**config.mk**
```make
export PLATFORM = ihp-sg13g2
export DESIGN_NAME = tff_toggle_arbiter
export DESIGN_NICKNAME = d
export VERILOG_FILES = /design/src/rtl/tff_toggle_arbiter.sv
export SDC_FILE = /design/constraint.sdc
export NUM_CORES = 1
export LEC_CHECK = 0
export BUFFER_PORTS_ARGS = -buffer_cell sg13g2_buf_2
export CORE_UTILIZATION = 35
export CTS_BUF_LIST = sg13g2_buf_8 sg13g2_buf_16
export CTS_CLUSTER_SIZE = 5
export DETAILED_ROUTE_END_ITERATION = 8
export HOLD_SLACK_MARGIN = 0.1
export PLACE_DENSITY = 0.58
export SETUP_SLACK_MARGIN = 0.15
export SYNTH_ARGS = -nofsm -noshare
export SYNTH_HDL_FRONTEND = slang
export SYNTH_SLANG_ARGS = --single-unit
```
**constraint.sdc**
```tcl
create_clock -name clk -period 3.4 [get_ports clk]
set_input_delay 0.17 -clock clk [delete_from_list [all_inputs] [get_ports clk]]
set_output_delay 0.17 -clock clk [all_outputs]
set_load 0.02 [all_outputs]
```
**src/rtl/tff_toggle_arbiter.sv**
```systemverilog
// Round-robin arbiter that applies one requester's toggle mask at a time to a shared T-bit bank.
// Each grant goes through IDLE -> APPLY -> COOL, so grants are at least three cycles apart.
module tff_toggle_arbiter #(
    parameter int unsigned NREQ  = 4,
    parameter int unsigned WIDTH = 8
) (
    input  logic                    clk,
    input  logic                    rst_n,
    input  logic [NREQ-1:0]         req,
    input  logic [NREQ*WIDTH-1:0]   req_mask,
    input  logic                    clear,
    output logic [NREQ-1:0]         gnt,
    output logic [WIDTH-1:0]        q,
    output logic                    busy
);

    localparam int unsigned PTR_W = (NREQ > 1) ? $clog2(NREQ) : 1;

    typedef enum logic [1:0] {
        IDLE  = 2'd0,
        APPLY = 2'd1,
        COOL  = 2'd2
    } state_t;

    state_t             state, state_n;
    logic [PTR_W-1:0]   ptr, ptr_n;
    logic [PTR_W-1:0]   win, win_n;
    logic [WIDTH-1:0]   mask_cap, mask_n;
    logic [WIDTH-1:0]   q_n;
    logic [NREQ-1:0]    gnt_n;

    logic               found;
    logic [PTR_W-1:0]   sel;
    logic [WIDTH-1:0]   sel_mask;

    // First set request at or after ptr, wrapping around.
    always_comb begin
        found    = 1'b0;
        sel      = '0;
        sel_mask = '0;
        for (int unsigned i = 0; i < NREQ; i++) begin
            int unsigned idx;
            idx = (32'(ptr) + i) % NREQ;
            if (!found && req[idx]) begin
                found = 1'b1;
                sel   = PTR_W'(idx);
            end
        end
        sel_mask = req_mask[32'(sel)*WIDTH +: WIDTH];
    end

    // Next-state and registered-output logic; clear overrides any toggle.
    always_comb begin
        state_n = state;
        ptr_n   = ptr;
        win_n   = win;
        mask_n  = mask_cap;
        q_n     = q;
        gnt_n   = '0;
        case (state)
            IDLE: begin
                if (found) begin
                    win_n   = sel;
                    mask_n  = sel_mask;
                    state_n = APPLY;
                end
            end
            APPLY: begin
                q_n     = q ^ mask_cap;
                gnt_n   = NREQ'(1) << win;
                ptr_n   = (32'(win) == NREQ - 1) ? '0 : win + PTR_W'(1);
                state_n = COOL;
            end
            COOL: begin
                state_n = IDLE;
            end
            default: begin
                state_n = IDLE;
            end
        endcase
        if (clear) begin
            q_n = '0;
        end
    end

    always_ff @(posedge clk or negedge rst_n) begin
        if (!rst_n) begin
            state    <= IDLE;
            ptr      <= '0;
            win      <= '0;
            mask_cap <= '0;
            q        <= '0;
            gnt      <= '0;
            busy     <= 1'b0;
        end else begin
            state    <= state_n;
            ptr      <= ptr_n;
            win      <= win_n;
            mask_cap <= mask_n;
            q        <= q_n;
            gnt      <= gnt_n;
            busy     <= (state_n != IDLE);
        end
    end

endmodule

```
==> out/qor_table.md, run 1 <==
| Stage | Parameter | Value |
| --- | --- | --- |
| timing | Final Setup Violations | 0 |
| power | Post-layout total power | 1257 uW |
| run | Number of violations of the max-capacitance limit | 0 |
| power | Power share of the sequential group | 52.5% |
| route | Post-detailed-route via-to-cell ratio | 5.244 |
| timing | Achievable clock frequency | 672.6 MHz |
| placed design | PortBufs | 51 |
| power | Proportion of power drawn by the clock network | 14.6% |
| worst setup path | Critical Path Most Common Cell | sg13g2_buf_1 |
| clock network | Total CTS buffers | 5 |
| worst setup path | Element type at the critical path start | flop |
| worst setup path | Ordered list of cells on the worst path | mux2_2 > o21ai_1 > buf_1 > buf_1 > or3_1 > a21o_1 > nand3_1 |
| clock network | TritonCTS clock tree | done |
| route | DRC violation count after routing | 0 |
| worst setup path | Type of the worst setup path | reg -> reg |
| grt | Total overflow reported by the global router | 0 |
| placed design | GP Congestion | 0.4856 |
| worst hold path | Worst hold path class | in -> reg |
| power | Switching part of the total power | 27.66% |
| timing | Final hold vios | 0 |
| clock network | Post-CTS setup repair buffer count | 0 |
| worst setup path | Worst-path fanout max | 8 |
| placed design | Detailed Place HPWL | 5.018 mm |
| synth | Syn_area_per_cell | 14.24 sq um |
| worst setup path | Required time at the endpoint of the critical path | 3420 ps |
| cells and area | Fraction of layout instances using a drive strength above 1 | 20.14% |
| synth | Warnings, synthesis | 1 |
| worst setup path | Slowest cell delay on critical path | 250 ps |
| floorplan | Number of tapcells | 0 |
| floorplan | Number of placed I/O pins | 52 |
| power | Pleak | 0.3114 uW |
| power | Cell-internal power | 908.7 uW |
| route | Routed Antenna Nets | 0 |
| cells and area | P&R area growth vs syn | 17.13% |
| cells and area | Nets@finish | 323 |
| worst setup path | Crit path capture type | flop |
| worst setup path | Master of the slowest instance on the critical path | sg13g2_dfrbpq_1 |
| power | Power density cells | 341.0 nW/um^2 |
| grt | Total global routing track utilization | 5.150% |
| power | P_sw | 347.7 uW |
| timing | Tcrit/Tclk final | 43.73% |
| synth | Post-Syn Area | 3146 sq um |
| floorplan | Die Y-Extent | 129.8 um |
| run status | Run status | finished, final reports clean |
| route | Starting DRT DRC Count | 51 |
| route | Routed len/inst | 21.35 um |
| timing | Setup skew after layout | 3.545 ps |
| grt | Pin count of the biggest net entering global routing | 9 |
| worst setup path | Cell family contributing the most delay on the critical path | buffers and inverters |
| floorplan | Number of standard-cell rows in the floorplan | 24 |
| route | Drt total wl | 6.041 mm |
| route | Pre-Repair DR Iteration Count | 4 |
| synth | Portion of the post-synthesis area used by sequential elements | 42.04% |
| timing | Transition time of the tightest slew-check pin | 364.3 ps |
| floorplan | Effective utilization at floorplan | 36.86% |
| grt | Antenna violations before repair | 0 |
| cells and area | Ant. Diodes | 0 |
| clock network | # resized after CTS | 0 |
| timing | RSZ-0062 raised after global routing | false |
| grt | Global-route wire length before repair | 9.835 mm |
| clock network | Buffer cell driving the clock tree root | sg13g2_buf_8 |
| clock network | H-tree lvl count | 2 |
| clock network | CTS Sinks | 27 |
| worst setup path | CP bufs+invs | 2 |
| timing | Max-fanout violation count | 0 |
| worst setup path | Arrival @ worst endpoint | 1510 ps |
| route | Vias | 1484 |
| timing | Number of pins with negative max-slew slack in the final report | 0 |
| clock network | Clock network latency to the later pin of the worst-skew pair | 140 ps |
| clock network | Clock-pin slew on the worst setup and hold paths | 30 ps |
| power | Maximum VDD drop | 1.750 mV |
| floorplan | Die area | 16850 sq um |
| synth | Post-Synthesis Net Count | 260 |
| synth | FF+latch count, synth | 27 |
| timing | Period minus WS final | 1487 ps |
| clock network | Longest Clk Path Bufs | 2 |
| worst setup path | Register-to-register setup slack | 1910 ps |
| floorplan | Core footprint | 8535 sq um |
| synth | Post-synthesis cell type count | 26 |
| timing | Total Neg Setup Slack | 0 ps |
| synth | Synth Instances | 221 |
| timing | Slew margin rel. | 85.47% |
| clock network | Hold-fix buffer count after cts | 0 |
| floorplan | Die width | 129.8 um |
| power | Relative contribution of combinational cells to total power | 32.9% |
| grt | Vias in the first global route | 1595 |
==> area by class of cell <==
type                       count  area, sq um
fill                         575         4850
multi-input combinational    151         1484
sequential                    27         1323
timing repair buffer          68        586.1
inverter                      31        168.7
clock buffer                   5        117.9
clock inverter                 1        5.443
==> layout by cell type, fill, tap and decap left out, types with 5 or more instances in the layout <==
master | Yosys | final
sg13g2_buf_1 | 5 | 17
sg13g2_nand3b_1 | 10 | 10
sg13g2_nand3_1 | 16 | 16
sg13g2_nand2_1 | 20 | 20
sg13g2_inv_1 | 31 | 32
sg13g2_nor2b_1 | 11 | 11
sg13g2_or3_1 | 10 | 10
sg13g2_dfrbpq_1 | 27 | 27
sg13g2_or2_1 | 8 | 8
sg13g2_nor2_1 | 11 | 11
sg13g2_buf_8 | 2 | 5
sg13g2_nor3_1 | 10 | 10
sg13g2_buf_2 | 3 | 51
sg13g2_xor2_1 | 8 | 8
sg13g2_a21o_1 | 8 | 8
sg13g2_o21ai_1 | 29 | 29
==> flip-flops by register name, summed over array words and instances, names as in the netlist <==
| register | count |
|---|---|
| busy | 1 |
| gnt | 4 |
| mask_cap | 8 |
| ptr | 2 |
| q | 8 |
| state | 2 |
| win | 2 |
==> routing by layer <==
metal | share of wire, % | track usage (%) | up-vias | wire length [um]
Metal5 | 0 | 0 | - | 0
Metal4 | 0.93 | 0 | 0 | 56
Metal3 | 43 | 7.623 | 15 | 2622
Metal2 | 56 | 13.77 | 602 | 3362
Metal1 | - | - | 867 | -
==> worst paths after layout <==
| path | start | end | cells past startpoint |
|---|---|---|---|
| max in group asynchronous | rst_n | q[3] | 3 |
| min in group asynchronous | rst_n | ptr[0] | 1 |
| hold reg to reg | mask_cap[4] | mask_cap[4] | 2 |
| hold / removal | clear | q[4] | 2 |
| setup / recovery | ptr[1] | mask_cap[1] | 7 |
| setup reg to reg | ptr[1] | mask_cap[1] | 7 |
==> power by group through the flow <==
stage	registers, uW	clock network, uW	logic [uW]
floorplan	681	0	319
global placement	664	0	415
detailed placement	666	0	418
CTS	662	188	420
global route	675	200	470
finish	660	183	413
==> metrics by stage <==
step,setup slack (ps),instances,cell area [sq um],hold WS (ps),util [%]
2_1_floorplan,2299,221,3146,225.9,-
3_3_place_gp,1970,277,3562,294.2,41.73
3_5_place_dp,1927,277,3562,295.6,41.73
5_1_grt,1788,283,3685,224.0,43.18
6_report,1913,283,3685,211.9,43.18
4_1_cts,1921,283,3685,206.5,43.18
==> cell usage after synthesis <==
library cell     instances  share of area [%]
sg13g2_a221oi_1          1               0.46
sg13g2_nor2_1           11                2.5
sg13g2_xor2_1            8                3.7
sg13g2_o21ai_1          29                8.4
sg13g2_buf_16            1                1.4
sg13g2_inv_1            31                5.4
sg13g2_a22oi_1           1               0.34
sg13g2_mux2_2            1               0.63
sg13g2_nand2b_1          2               0.58
sg13g2_and2_1            1               0.29
sg13g2_a21oi_1           2               0.58
sg13g2_a21o_1            8                3.2
sg13g2_buf_8             2                1.5
sg13g2_nor3_1           10                2.9
sg13g2_buf_2             3               0.87
sg13g2_nand3b_1         10                4.0
sg13g2_nor4_1            1               0.35
sg13g2_or3_1            10                4.0
sg13g2_xnor2_1           1               0.46
sg13g2_nand2_1          20                4.6
sg13g2_buf_1             5                1.2
sg13g2_nor2b_1          11                3.2
sg13g2_nand3_1          16                4.6
sg13g2_or2_1             8                2.3
sg13g2_dfrbpq_1         27                 42
sg13g2_buf_4             1               0.46
==> kinds of logic after synthesis <==
kind of cell / share of synthesized area, %
buffers and inverters: 10.78
AOI/OAI and AO/OA: 12.97
xor gates and xnor gates: 4.152
DFF: 42.04
muxes: 0.6344
and+or+nand+nor: 29.41
==> worst reg2reg max path: cells and delay by family, from the launching register on <==
family,cells,stage delay [ps]
compound gates,2,340
buf+inv,2,380
flops,1,250
mux,1,210
simple gates,2,180
Power figures use the tool's default switching activity.
==> run 2, diff against run 1 <==
--- a/config.mk
+++ b/config.mk
@@ -5,13 +5,14 @@
 export SDC_FILE = /design/constraint.sdc
 export NUM_CORES = 1
 export LEC_CHECK = 0
+export ABC_AREA = 1
 export BUFFER_PORTS_ARGS = -buffer_cell sg13g2_buf_2
 export CORE_UTILIZATION = 35
 export CTS_BUF_LIST = sg13g2_buf_8 sg13g2_buf_16
 export CTS_CLUSTER_SIZE = 5
 export DETAILED_ROUTE_END_ITERATION = 8
 export HOLD_SLACK_MARGIN = 0.1
-export PLACE_DENSITY = 0.58
+export PLACE_DENSITY = 0.6
 export SETUP_SLACK_MARGIN = 0.15
 export SYNTH_ARGS = -nofsm -noshare
 export SYNTH_HDL_FRONTEND = slang
==> constraint.sdc (replaced) <==
create_clock -name clk -period 1.3 [get_ports clk]
set_input_delay 0.065 -clock clk [delete_from_list [all_inputs] [get_ports clk]]
set_output_delay 0.065 -clock clk [all_outputs]
set_load 0.02 [all_outputs]
==> run 2 against run 1 <==
  * The flow now finishes with violations (negative setup slack)
  * Count of clock-buffer cells in the layout stayed put
  * Maximum frequency is 10% higher
  * Global-route usage is 0.44 points lower
  * Sequential share of layout area is 2.4 points lower
  * Combinational power grew to 6.2 times the previous value
  * Synthesized cell count is 5.4% lower
  * Cell area is 7.2% higher
  * Largest cell class unchanged
  * Highest routed layer unchanged
==> out/qor_table.md, run 2 <==
| Stage | Parameter | Value | Change |
| --- | --- | --- | --- |
| synth | Post-synthesis share of cell area spent on xor and xnor gates | 0.9744% | -3.2 points |
| synth | Cell type with the largest total area after synthesis | sg13g2_dfrbpq_1 |  |
| worst setup path | Worst Setup SP | ptr[0] |  |
| power | Pleak | 0.2942 uW | -5.5% |
| worst setup path | Required time at the endpoint of the critical path | 1330 ps | -2090 ps |
| floorplan | Number of placed I/O pins | 52 | unchanged |
| clock network | Clock network latency to the later pin of the worst-skew pair | 140 ps | about the same |
| grt | Total overflow reported by the global router | 0 | unchanged |
| route | Routed Antenna Nets | 0 | unchanged |
| worst setup path | Arrival @ worst endpoint | 1370 ps | -140 ps |
| timing | Final critical-path setup slack | -46.02 ps | -1959 ps |
| grt | Antenna violations before repair | 0 | unchanged |
| synth | Dominant synthesized flop cell | sg13g2_dfrbpq_1 |  |
| worst setup path | Worst reg2reg path depth | 15 | +8 |
| placed design | GP Congestion | 0.5166 | +6.4% |
| route | DRC violation count after routing | 0 | unchanged |
| synth | Syn_area_per_cell | 14.25 sq um | +0.13% |
| route | Starting DRT DRC Count | 53 | +3.9% |
| placed design | Detailed Place HPWL | 4.436 mm | -12% |
| timing | Slew margin rel. | 91.18% | +5.7 points |
| worst setup path | Reg2Reg Launch Point | ptr[0] |  |
| placed design | Placement Cell Area | 3516 sq um | -1.3% |
| power | Post-layout total power | 4802 uW | +280% |
| worst hold path | Hold depth | 2 | unchanged |
| floorplan | Die area | 16200 sq um | -3.9% |
| cells and area | Most frequent standard cell in the layout excluding fill and tap cells | sg13g2_buf_2 |  |
| clock network | Clock-pin slew on the worst setup and hold paths | 30 ps | about the same |
| route | Routed len/inst | 18.77 um | -12% |
| synth | Largest family of logic cells by synthesized area | simple AND/OR/NAND/NOR gates |  |
| synth | FF+latch count, synth | 27 | unchanged |
| cells and area | Finished Cell Area | 3950 sq um | +7.2% |
| placed design | PortBufs | 51 | unchanged |
| clock network | Buffer cell driving the clock tree root | sg13g2_buf_8 |  |
| synth | Post-synthesis cell type count | 24 | -7.7% |
| route | Pre-Repair DR Iteration Count | 4 | unchanged |
| clock network | Total CTS buffers | 5 | unchanged |
| synth | Top area cells in the synthesized netlist | sg13g2_dfrbpq_1 (44%), sg13g2_nand2_1 (9.7%), sg13g2_nand3_1 (6.4%) |  |
| power | Power share of the sequential group | 37.0% | -16 points |
| timing | Final hold vios | 0 | unchanged |
| cells and area | Fraction of layout instances using a drive strength above 1 | 37.71% | +18 points |
| power | Switching part of the total power | 33.66% | +6.0 points |
| clock network | CTS Sinks | 27 | unchanged |
| route | Vias | 1496 | +0.81% |
| run status | Run status | finished with violations |  |
| synth | Portion of the post-synthesis area used by sequential elements | 44.40% | +2.4 points |
| synth | Warnings, synthesis | 1 | unchanged |
| timing | Tcrit/Tclk final | 103.5% | +60 points |
| timing | Max-fanout violation count | 0 | unchanged |
| synth | Post-Syn Area | 2979 sq um | -5.3% |
| floorplan | Number of tapcells | 0 | unchanged |
| timing | Number of pins with negative max-slew slack in the final report | 0 | unchanged |
| power | P_sw | 1616 uW | +360% |
| worst setup path | Crit path capture type | flop |  |
| route | Post-detailed-route via-to-cell ratio | 5.037 | -3.9% |
| synth | Mux contribution to synthesized area | 0% | -0.63 points |
| grt | Total global routing track utilization | 4.714% | -0.44 points |
| cells and area | P&R area growth vs syn | 32.58% |  |
| worst setup path | Element type at the critical path start | flop |  |
| floorplan | Die width | 127.3 um | -2.0% |
| synth | Ranking of synthesized cells by instance count | sg13g2_nand2_1 (40), sg13g2_dfrbpq_1 (27), sg13g2_inv_1 (21), sg13g2_nand3_1 (21), sg13g2_nor3_1 (13) |  |
| timing | Period minus WS final | 1346 ps | -140.8 ps |
| synth | Most frequently used cell type in the post-synthesis netlist | sg13g2_nand2_1 |  |
| grt | Global-route wire length before repair | 8.697 mm | -12% |
| clock network | Hold-fix buffer count after cts | 0 | unchanged |
| worst setup path | Type of the worst setup path | reg -> reg |  |
| synth | Area share of the largest cell type after synthesis | 44.40% | +2.4 points |
| power | Power density cells | 1216 nW/um^2 | +260% |
| timing | Transition time of the tightest slew-check pin | 221.0 ps | -143.3 ps |
| cells and area | Ant. Diodes | 0 | unchanged |
| worst hold path | Worst hold path class | in -> reg |  |
| floorplan | Die Y-Extent | 127.3 um | -2.0% |
| run status | Violated checks | negative setup slack |  |
| route | Drt total wl | 5.576 mm | -7.7% |
| timing | Achievable clock frequency | 742.9 MHz | +10% |
| synth | Post-Synthesis Net Count | 248 | -4.6% |
| run | Number of violations of the max-capacitance limit | 0 | unchanged |
| synth | Synthesized-area fraction occupied by and/or/nand/nor cells | 39.95% | +11 points |
| power | Proportion of power drawn by the clock network | 10.1% | -4.5 points |
| synth | Compound-Gate Fraction of Synth Area | 5.664% | -7.3 points |
| clock network | TritonCTS clock tree | done |  |
| clock network | H-tree lvl count | 2 | unchanged |
| cells and area | Top library cells by usage in the layout, fill and taps aside | sg13g2_buf_2 (54), sg13g2_nand2_1 (31), sg13g2_dfrbpq_1 (26) |  |
| timing | RSZ-0062 raised after global routing | true |  |
| floorplan | Number of standard-cell rows in the floorplan | 24 | unchanged |
| power | Relative contribution of combinational cells to total power | 52.9% | +20 points |
| worst hold path | HP Start | clear |  |
| timing | Final Setup Violations | 4 | +4 |
| clock network | Longest Clk Path Bufs | 2 | unchanged |
| floorplan | Effective utilization at floorplan | 35.82% | -1.0 points |
| timing | Setup skew after layout | 1.018 ps | -2.526 ps |
| grt | Vias in the first global route | 1582 | -0.82% |
| floorplan | Core footprint | 8317 sq um | -2.6% |
| worst setup path | Worst-path fanout max | 8 | unchanged |
| power | Cell-internal power | 3185 uW | +250% |
| synth | Synth Instances | 209 | -5.4% |
| cells and area | Nets@finish | 335 | +3.7% |
| cells and area | Biggest regs | mask_cap (8), q (8), gnt (4) |  |
| grt | Pin count of the biggest net entering global routing | 9 | unchanged |
| power | Maximum VDD drop | 8.114 mV | +360% |
==> run 2: cell types whose count changed in the layout (fill, tap and decap cells not counted), sizes merged, moves of 9 or more <==
cell and change:
or3 -10, nor2 +10, buf +19, o21ai -23, nand2 +31, a21oi +10, nand2b +9
==> run 2: worst paths after layout <==
kind / end / slack [ps]
min: q[1] / 110
max reg2reg: mask_cap[3] / -50
min in group asynchronous: q[6] / 170
max: mask_cap[3] / -50
min reg2reg: gnt[0] / 270
max in group asynchronous: busy / 760
==> run 2: per-layer routing <==
metal / GRT usage [%] / wire (um) / vias up
Metal5: 0 / 0 / -
Metal4: 0 / 22 / 0
Metal3: 7.654 / 2439 / 5
Metal2: 11.67 / 3114 / 620
Metal1: - / - / 871
==> run 2: final cells by class <==
class,instances,area (sq um)
clock buffer,5,117.9
clock inverter,3,16.33
fill,527,4367
inverter,23,152.4
multi-input combinational,152,1455
sequential,27,1325
timing repair buffer,87,883.6
==> run 2: worst max-delay path, stage by stage (launching register included) <==
cell and delay, ps:
sg13g2_dfrbpq_2 270, sg13g2_inv_8 50, sg13g2_nor2_2 70, sg13g2_nor2_2 40
sg13g2_nor2_2 60, sg13g2_nor2b_2 140, sg13g2_nand2_2 70, sg13g2_nand2_2 40
sg13g2_nand2_2 50, sg13g2_buf_1 90, sg13g2_buf_8 80, sg13g2_nand2b_1 40
sg13g2_nand3_1 80, sg13g2_nand2_1 60, sg13g2_nand2_1 50, sg13g2_nand2_1 30
==> run 2: power by group through the flow <==
stage / Sequential, uW / Clock (uW) / Combinational, uW
finish: 1780 / 483 / 2540
global route: 1810 / 523 / 2820
CTS: 1780 / 495 / 2040
detailed placement: 1790 / 0 / 1920
global placement: 1780 / 0 / 1920
floorplan: 1800 / 0 / 1460
==> run 2: kinds of logic (layout without fill, tap and decap cells) <==
group	Yosys count	in the layout
buffers and inverters	30	118
flip-flops	27	27
AO/OA/AOI/OAI	18	18
XOR/XNOR	2	2
AND/OR/NAND/NOR	132	132
==> run 2: what timing repair did <==
item	in CTS	in global routing
hold endpoints to repair	0	0
setup buffers	5	7
endpoints found under the setup margin	10	12
pin swaps	5	3
gates resized for setup	7	29
==> run 2: stage by stage <==
stage	util (%)	std cells	hold slack [ps]	worst slack (ps)	TNS, ps
after floorplan	-	209	123.7	34.06	0
after global placement	42.28	277	260.0	-8.836	-16.26
after detailed placement	42.28	277	262.1	-27.99	-66.49
after CTS	44.74	290	111.0	-31.10	-86.18
after global routing	47.49	297	115.0	-159.0	-993.1
final	47.49	297	114.6	-46.02	-118.5
==> run 3, diff against run 2 <==
--- a/config.mk
+++ b/config.mk
@@ -12,8 +12,9 @@
 export CTS_CLUSTER_SIZE = 5
 export DETAILED_ROUTE_END_ITERATION = 8
 export HOLD_SLACK_MARGIN = 0.1
-export PLACE_DENSITY = 0.6
+export PLACE_DENSITY = 0.58
 export SETUP_SLACK_MARGIN = 0.15
+export SLEW_MARGIN = 15
 export SYNTH_ARGS = -nofsm -noshare
 export SYNTH_HDL_FRONTEND = slang
 export SYNTH_SLANG_ARGS = --single-unit
==> constraint.sdc (replaced) <==
create_clock -name clk -period 1.65 [get_ports clk]
set_input_delay 0 -clock clk [delete_from_list [all_inputs] [get_ports clk]]
set_output_delay 0 -clock clk [all_outputs]
set_load 0.02 [all_outputs]
==> run 3 against run 2 <==
  * The run now ends clean
  * Critical path type unchanged
  * Via count shrank 4.0%
  * Core utilization shrank 3.9 points
  * Critical endpoint is now mask_cap[1]
  * Count of clock-buffer cells in the layout is the same
  * Flip-flop and latch count is the same
  * Global-route usage grew 0.15 points
  * Clock power shrank 23%
  * Sequential share of layout area grew 3.0 points
  * Largest cell class unchanged
  * Maximum frequency shrank 1.3%
  * Die area is the same
==> out/qor_table.md, run 3 (synthesis results as in run 2) <==
| Stage | Parameter | Value | Change |
| --- | --- | --- | --- |
| cells and area | Biggest regs | mask_cap (8), q (8), gnt (4) |  |
| cells and area | Nets@finish | 315 | -6.0% |
| worst setup path | CP bufs+invs | 3 | unchanged |
| worst setup path | Arrival @ worst endpoint | 1390 ps | +20 ps |
| placed design | GP Congestion | 0.5238 | +1.4% |
| route | Starting DRT DRC Count | 55 | +3.8% |
| grt | Antenna violations before repair | 0 | unchanged |
| route | DRC violation count after routing | 0 | unchanged |
| power | Proportion of power drawn by the clock network | 11.3% | +1.2 points |
| clock network | Clock-pin slew on the worst setup and hold paths | 30 ps | about the same |
| timing | Setup skew after layout | 2.280 ps | +1.262 ps |
| worst setup path | Master of the slowest instance on the critical path | sg13g2_dfrbpq_2 |  |
| route | Drt total wl | 5.403 mm | -3.1% |
| worst setup path | Number of stages on the worst setup path | 13 | -2 |
| clock network | Clock network latency to the later pin of the worst-skew pair | 140 ps | about the same |
| power | Power share of the sequential group | 42.7% | +5.7 points |
| timing | Achievable clock frequency | 733.4 MHz | -1.3% |
| cells and area | P&R area growth vs syn | 21.56% |  |
| route | Routed wire length on Metal4 | 19 um | -14% |
| placed design | Detailed Place HPWL | 4.395 mm | -0.94% |
| timing | Final Setup Violations | 0 | -4 |
| floorplan | Number of standard-cell rows in the floorplan | 24 | unchanged |
| grt | Pin count of the biggest net entering global routing | 9 | unchanged |
| grt | Global-route wire length before repair | 8.956 mm | +3.0% |
| power | Relative contribution of combinational cells to total power | 46.0% | -6.9 points |
| worst setup path | Required time at the endpoint of the critical path | 1670 ps | +340 ps |
| grt | Total global routing track utilization | 4.868% | +0.15 points |
| cells and area | Post-layout instance count excluding filler cells | 275 | -7.4% |
| worst setup path | Ordered list of cells on the worst path | inv_8 > nor2_2 > nor2_2 > nor2_2 > nor2b_2 > nand2_2 > nand2_2 > nand2_2 > buf_8 > buf_4 > o21ai_1 > nand2_1 > nand3_1 |  |
| floorplan | Effective utilization at floorplan | 35.82% | unchanged |
| grt | Total overflow reported by the global router | 0 | unchanged |
| clock network | Total CTS buffers | 5 | unchanged |
| route | Length of routed Metal3 wiring | 2.504 mm | +2.7% |
| route | Post-detailed-route via-to-cell ratio | 5.222 | +3.7% |
| clock network | Longest Clk Path Bufs | 2 | unchanged |
| timing | RSZ-0062 raised after global routing | false |  |
| timing | Number of pins with negative max-slew slack in the final report | 0 | unchanged |
| route | Vias | 1436 | -4.0% |
| floorplan | Die area | 16200 sq um | unchanged |
| route | Routed len/inst | 19.65 um | +4.6% |
| power | Cell-internal power | 2147 uW | -33% |
| cells and area | Finished Cell Area | 3622 sq um | -8.3% |
| clock network | H-tree lvl count | 2 | unchanged |
| worst setup path | Crit path capture type | flop |  |
| timing | Total Neg Setup Slack | 0 ps | +118.5 ps |
| clock network | Buffer cell driving the clock tree root | sg13g2_buf_8 |  |
| floorplan | Die Y-Extent | 127.3 um | unchanged |
| worst setup path | Worst reg2reg path depth | 13 | -2 |
| placed design | Number of placed cells counting well taps | 266 | -4.0% |
| run | Number of violations of the max-capacitance limit | 0 | unchanged |
| route | Routed Antenna Nets | 0 | unchanged |
| worst setup path | Type of the worst setup path | reg -> reg |  |
| power | P_sw | 1140 uW | -29% |
| timing | Period minus WS final | 1363 ps | +17.46 ps |
| timing | Tcrit/Tclk final | 82.63% | -21 points |
| worst hold path | Hold depth | 5 | +3 |
| worst hold path | Worst hold path class | in -> reg |  |
| grt | Vias in the first global route | 1588 | +0.38% |
| timing | Slew margin rel. | 91.32% | +0.13 points |
| placed design | PortBufs | 51 | unchanged |
| clock network | CTS Sinks | 27 | unchanged |
| clock network | TritonCTS clock tree | done |  |
| run status | Run status | finished, final reports clean |  |
| floorplan | Die width | 127.3 um | unchanged |
| timing | Final hold vios | 0 | unchanged |
| placed design | Placement Cell Area | 3433 sq um | -2.4% |
| power | Switching part of the total power | 34.66% | +1.0 points |
| worst setup path | Worst-path fanout max | 8 | unchanged |
| route | Pre-Repair DR Iteration Count | 4 | unchanged |
| power | Power density cells | 907.7 nW/um^2 | -25% |
| timing | Max-fanout violation count | 0 | unchanged |
| route | Wl on Metal2 | 2.879 mm | -7.5% |
| floorplan | Number of placed I/O pins | 52 | unchanged |
| floorplan | Number of tapcells | 0 | unchanged |
| timing | Final worst hold slack | 126.7 ps | +12.09 ps |
| cells and area | Top library cells by usage in the layout, fill and taps aside | sg13g2_buf_2 (54), sg13g2_nand2_1 (40), sg13g2_dfrbpq_1 (26) |  |
| power | Pleak | 0.3074 uW | +4.5% |
| worst setup path | Cell family contributing the most delay on the critical path | simple AND/OR/NAND/NOR gates |  |
| floorplan | Core footprint | 8317 sq um | unchanged |
| worst setup path | Slowest cell delay on critical path | 270 ps | about the same |
| timing | Transition time of the tightest slew-check pin | 217.7 ps | -3.318 ps |
| cells and area | Most frequent standard cell in the layout excluding fill and tap cells | sg13g2_buf_2 |  |
| worst setup path | Element type at the critical path start | flop |  |
| power | Maximum VDD drop | 5.417 mV | -33% |
| cells and area | Ant. Diodes | 0 | unchanged |
| cells and area | Fraction of layout instances using a drive strength above 1 | 33.09% | -4.6 points |
==> run 3: what timing repair did <==
action,CTS,global route
hold buffers,2,0
setup endpoints to repair,5,9
setup buffers,0,1
gates resized for setup,1,7
gates cloned,0,0
pin swaps,0,3
hold endpoints to repair,13,0
==> run 3: metrics by stage <==
| step | setup WS, ps | utilization [%] | total power, uW |
|---|---|---|---|
| after detailed placement | 94.23 | 41.27 | 2878 |
| after global placement | 165.9 | 41.27 | 2859 |
| final | 286.5 | 43.54 | 3287 |
| after CTS | 182.5 | 43.17 | 3262 |
| after global routing | 160.4 | 43.54 | 3571 |
| after floorplan | 350.0 | - | 2561 |
==> run 3: worst paths after layout <==
kind | from | endpoint | slack, ps
worst max-delay path | ptr[0] | mask_cap[1] | 290
worst min-delay path | req_mask[6] | mask_cap[6] | 130
worst max register to register | ptr[0] | mask_cap[1] | 290
worst min register to register | win[1] | gnt[0] | 280
max in group asynchronous | rst_n | gnt[0] | 710
min in group asynchronous | rst_n | q[7] | 440
==> run 3: tightest hold or removal path, cell delays in order <==
cell and delay [ps]:
sg13g2_buf_2 60, sg13g2_nand2_1 30, sg13g2_o21ai_1 50, sg13g2_nand2_1 40, sg13g2_nand3_1 50
==> run 3: power by group through the flow <==
stage	sequential (uW)	clock (uW)	combinational (uW)
finish	1400	370	1510
global route	1430	406	1730
CTS	1410	380	1470
detailed placement	1410	0	1470
global placement	1410	0	1450
floorplan	1420	0	1140
==> run 3: cell type report <==
cell class	instances	area [sq um]
Inverter	23	141.5
Multi-Input combinational cell	152	1399
Timing Repair Buffer	67	633.2
Fill cell	541	4696
Clock buffer	5	117.9
Clock inverter	1	5.443
Sequential cell	27	1325
==> run 3: layer usage <==
| metal | global-route usage (%) | share of wire (%) |
|---|---|---|
| Metal4 | 0 | 0.35 |
| Metal5 | 0 | 0 |
| Metal2 | 11.88 | 53 |
| Metal3 | 8.035 | 46 |
